File: config.mk
export PLATFORM = ihp-sg13g2
export DESIGN_NAME = rc4_char_validator
export DESIGN_NICKNAME = d
export VERILOG_FILES = /design/src/rtl/rc4_pkg.sv /design/src/rtl/rc4_char_validator.sv
export SDC_FILE = /design/constraint.sdc
export NUM_CORES = 1
export LEC_CHECK = 0
export BUFFER_PORTS_ARGS = -buffer_cell sg13g2_buf_2
export CAP_MARGIN = 15
export CORE_AREA = 18 18 81 84
export DETAILED_ROUTE_END_ITERATION = 10
export DIE_AREA = 0 0 99 102
export PLACE_DENSITY = 0.3
export SLEW_MARGIN = 20
export SYNTH_ARGS = -nofsm -noshare
export SYNTH_HDL_FRONTEND = slang
export SYNTH_SLANG_ARGS = --single-unit
File: constraint.sdc
create_clock -name vclk -period 0.8
set_clock_uncertainty 0.1 [all_clocks]
set_input_delay 0.04 -clock vclk [all_inputs]
set_output_delay 0.04 -clock vclk [all_outputs]
set_load 0.005 [all_outputs]
File: src/rtl/rc4_pkg.sv
// Shared definitions for the RC4 key-search blocks: plaintext character bounds,
// default message length and the key-search checker state encoding.
package rc4_pkg;

    localparam int unsigned MSG_LEN_DEFAULT = 32;

    localparam logic [7:0] CHAR_SPACE = 8'h20;
    localparam logic [7:0] CHAR_LO    = 8'h61;
    localparam logic [7:0] CHAR_HI    = 8'h7A;

    typedef enum logic [2:0] {
        KS_IDLE,
        KS_ADDR,
        KS_WAIT,
        KS_CHECK,
        KS_NEXT_KEY,
        KS_FOUND,
        KS_EXHAUSTED
    } ks_state_e;

endpackage

File: src/rtl/rc4_char_validator.sv
// Combinational plaintext filter: accepts a space or a lowercase letter a..z.
module rc4_char_validator
    import rc4_pkg::*;
(
    input  logic [7:0] char_i,
    output logic       valid_o
);

    always_comb begin
        valid_o = (char_i == CHAR_SPACE) || ((char_i >= CHAR_LO) && (char_i <= CHAR_HI));
    end

endmodule

### After elaboration in Yosys (flattened, before gate mapping)

Cells that the tools add are included.

| storage, ports and cells | value |
|---|---|
| bits in registers | 0 |
| logic and storage cells | 5 |

| cells by class | value |
|---|---|
| $lt $le $gt $ge | 2 |
| equality and inequality tests | 1 |
| reduce and logical (&&, ||, !) cells | 2 |

Operators with widths:

| cell | number |
|---|---|
| 8-bit by 6-bit == test with 1-bit output (second input constant) | 1 |
| 8-bit by 7-bit greater-or-equal comparator with 1-bit output (second input constant) | 1 |
| 8-bit by 7-bit <= comparator with 1-bit output (second input constant) | 1 |
| 1-bit logical AND | 1 |
| 1-bit logical OR | 1 |

### Logic depth before layout (Yosys ltp)

| depth | value |
|---|---|
| depth in word-level cells | 3 |
| gate-level depth with buffers | 3 |

### Worst setup path before layout

OpenSTA, ideal clock, no wires.

| timing path | value |
|---|---|
| path type | in2out |
| start point | in char_i[0] |
| end point | out valid_o |
| arrival time | 359 ps |
| data required time | 660 ps |
| slack | 301 ps |
| stages on the path | 3 |
| buffers on the path | 0 |
| path through | nor4_2 > and3_1 > nor4_1 |

| between the ends | value |
|---|---|
| word-level cells in the longest chain between the ends | 3 |

RTL lines:

| what | RTL line | RTL |
|---|---|---|
| start, declared | rc4_char_validator.sv:5 | `input logic [7:0] char_i,` |
| 8-bit by 7-bit greater-or-equal comparator with 1-bit output or 8-bit by 7-bit <= comparator with 1-bit output (tied branches) | rc4_char_validator.sv:10 | `valid_o = (char_i == CHAR_SPACE) \|\| ((char_i >= CHAR_LO) && (char_i <= CHAR_HI));` |
| 1-bit logical AND | rc4_char_validator.sv:10 |  |
| 1-bit logical OR * | rc4_char_validator.sv:10 |  |
| end, declared | rc4_char_validator.sv:6 | `output logic valid_o` |

Mark *: on every way between the ends. The rest lies on a longest branch, timed or not.

### Worst setup path in the final report

| timing path | value |
|---|---|
| start point | in char_i[4] |
| end point | out valid_o |

The elaborated chain is that of the path after synthesis.

==> metrics.md <==
| Metric | Value |
|---|---|
| Final TNS setup | `0 ns` |
| Worst-case vdd ir drop | `0.0002335 V` |
| Pins over their fanout limit | `0` |
| Critical Path End Type | `output port` |
| Post-CTS Hold Fix Bufs | `0` |
| # diodes | `0` |
| Max-slew violation count | `0` |
| Max-cap violation count | `0` |
| P_comb | `0.0257 mW` |
| Final wirelength | `502 um` |
| Initial antenna violation count | `0` |
| Seq power | `0 mW` |
| Clock buffers | `0` |
| Register area | `0 um^2` |
| Top pwr grp | `combinational cells` |
| Internal power | `0.01476 mW` |
| Mapped cell area | `97.98 um^2` |
| Achievable Freq | `1405 MHz` |
| Num rows | `17` |
| Sw Ratio | `0.4208` |
| PortBufs | `9` |
| Worst setup path start | `char_i[4]` |
| First-pass GRT wire length | `684 um` |
| Hold Crit Class | `in2out` |
| Layout Cells excl Fill | `18` |
| Actual slew at the worst max-slew pin | `0.1471 ns` |
| Wire per inst | `27.89 um` |
| CP dominant cell by count | `buf_2` |
| Data required, critical path | `0.66 ns` |
| Sw Pwr | `0.01090 mW` |
| Area Growth Syn to Fin | `83.33%` |
| RSZ-0062 raised after global routing | `false` |
| Hold path startpoint | `char_i[5]` |
| Critical path class | `in2out` |
| Cell Pwr Density | `144.2 nW/um^2` |
| Number of global-route vias before repair | `88` |
| Remaining DRCs | `0` |
| Critical Path Fanout Max | `3` |
| Post-route ant nets | `0` |
| Via count | `83` |
| GR Util All Layers | `0.006466` |
| Share of the synthesized area in the top cell type | `0.2222` |
| Final Hold Viols | `0` |
| Cell total after placement | `18` |
| Post-Syn Instances | `9` |
| Combinational share of power | `0.991` |
| Final Total Pwr | `0.02590 mW` |
| CP delay by family, top | `simple AND/OR/NAND/NOR gates` |
| First DRT Iteration DRCs | `7` |
| First-pass iteration count of the detailed router | `3` |
| Core ar. | `4010 um^2` |
| Period utilisation layout | `0.8899` |
| Tmin final | `0.7119 ns` |
| Layout Nets | `28` |
| Post-synth net total | `17` |
| Post-synthesis simple-gate area fraction | `0.8519` |
| Total die area | `10100 um^2` |
| Share of layout cells above drive strength 1 | `0.5556` |
| WP buf/inv | `2` |
| Via-to-Cell Ratio | `4.611` |
| CP startpoint kind | `input port` |
| # Taps | `0` |
| Pin count of the biggest net entering global routing | `4` |
| Post-synthesis share of cell area spent on xor and xnor gates | `0` |
| Starting Density | `0.02443` |
| Compound-Gate Fraction of Synth Area | `0.09259` |
| Crit path max-delay cell type | `nor4_2` |
| Main combinational cell family by area after synthesis | `simple AND/OR/NAND/NOR gates` |
| Yosys cell types | `9` |
| Reg power frac | `0` |
| Area leader, netlist | `nor4_2` |
| Avg Cell Area, Syn | `10.89 um^2` |
| Leakage | `235.2 nW` |
| Slew HR | `0.9413` |
| Crit path cell chain | `buf_2, nor4_2, nor2_1, nor4_1, buf_2` |
| Status | `finished, final reports clean` |
| Slowest stage delay, CP | `0.15 ns` |
| Die width | `99 um` |
| Yosys warning count | `0` |
| Seq_cells | `0` |
| # resized after CTS | `0` |
| Multiplexer area fraction after synthesis | `0` |
| Sequential cell area fraction in the yosys report | `0` |
| Worst Path Arrival | `0.57 ns` |
| IO Count | `9` |
| Final setup fails | `0` |
| Postcts setup bufs | `0` |
| Area contributors post-synth | `nor4_2 22%, and3_1 13%, nand3b_1 13%, nand4_1 11%, nor4_1 11%` |
| GRT Residual Overflow | `0` |
| Die Height | `102 um` |
| Final GP Congestion | `0.4712` |
routing by layer:
layer   track usage  routed length, um  vias to the layer above
Metal5            0                  0                        -
Metal4            0                  0                        0
Metal3     0.004831                122                        0
Metal2      0.02304                380                       30
Metal1            -                  -                       53
final timing paths:
check | endpoint | slack, ns | cells after the start
min | valid_o | 0.20 | 4
max | valid_o | 0.09 | 5
synth_stat cells:
cell type  n
nand3b_1   1
nand2_1    1
a21oi_1    1
nor4_1     1
and3_1     1
inv_1      1
nor4_2     1
nor2_1     1
nand4_1    1
power by group through the flow:
stage	clock, mW	sequential [mW]	combinational (mW)
5_1_grt	0	0	0.0284
4_1_cts	0	0	0.0263
3_5_place_dp	0	0	0.0262
3_3_place_gp	0	0	0.0265
2_1_floorplan	0	0	0.00659
cell usage in the layout (no fill, tap or decap), drive strengths merged:
cell	Yosys	layout
buf	0	9
inv	1	1
nor2	1	1
and3	1	1
a21oi	1	1
nor4	2	2
nand4	1	1
nand2	1	1
nand3b	1	1
cells by family (layout without fill, tap and decap cells):
family / count (synthesis) / count (layout)
simple gates: 7 / 7
compound gates: 1 / 1
buf+inv: 1 / 10
cell type report:
cell class	instances	area, um^2
multi-input cells	8	92.53
inverters	1	5.443
repair buffers	9	81.65
fillers	330	3830
per-stage QoR:
stage               area [um^2]  worst slack [ns]  utilization  hold WS (ns)
global route              179.6           0.03538      0.04480        0.2275
detailed placement        179.6           0.07328      0.04480        0.2110
global placement          179.6           0.09729      0.04480        0.2140
CTS                       179.6           0.06881      0.04480        0.2122
finish                    179.6           0.08805      0.04480        0.2020
floorplan                 97.98            0.3010            -       0.05287
Note: power is estimated with default switching activity, not from simulation.
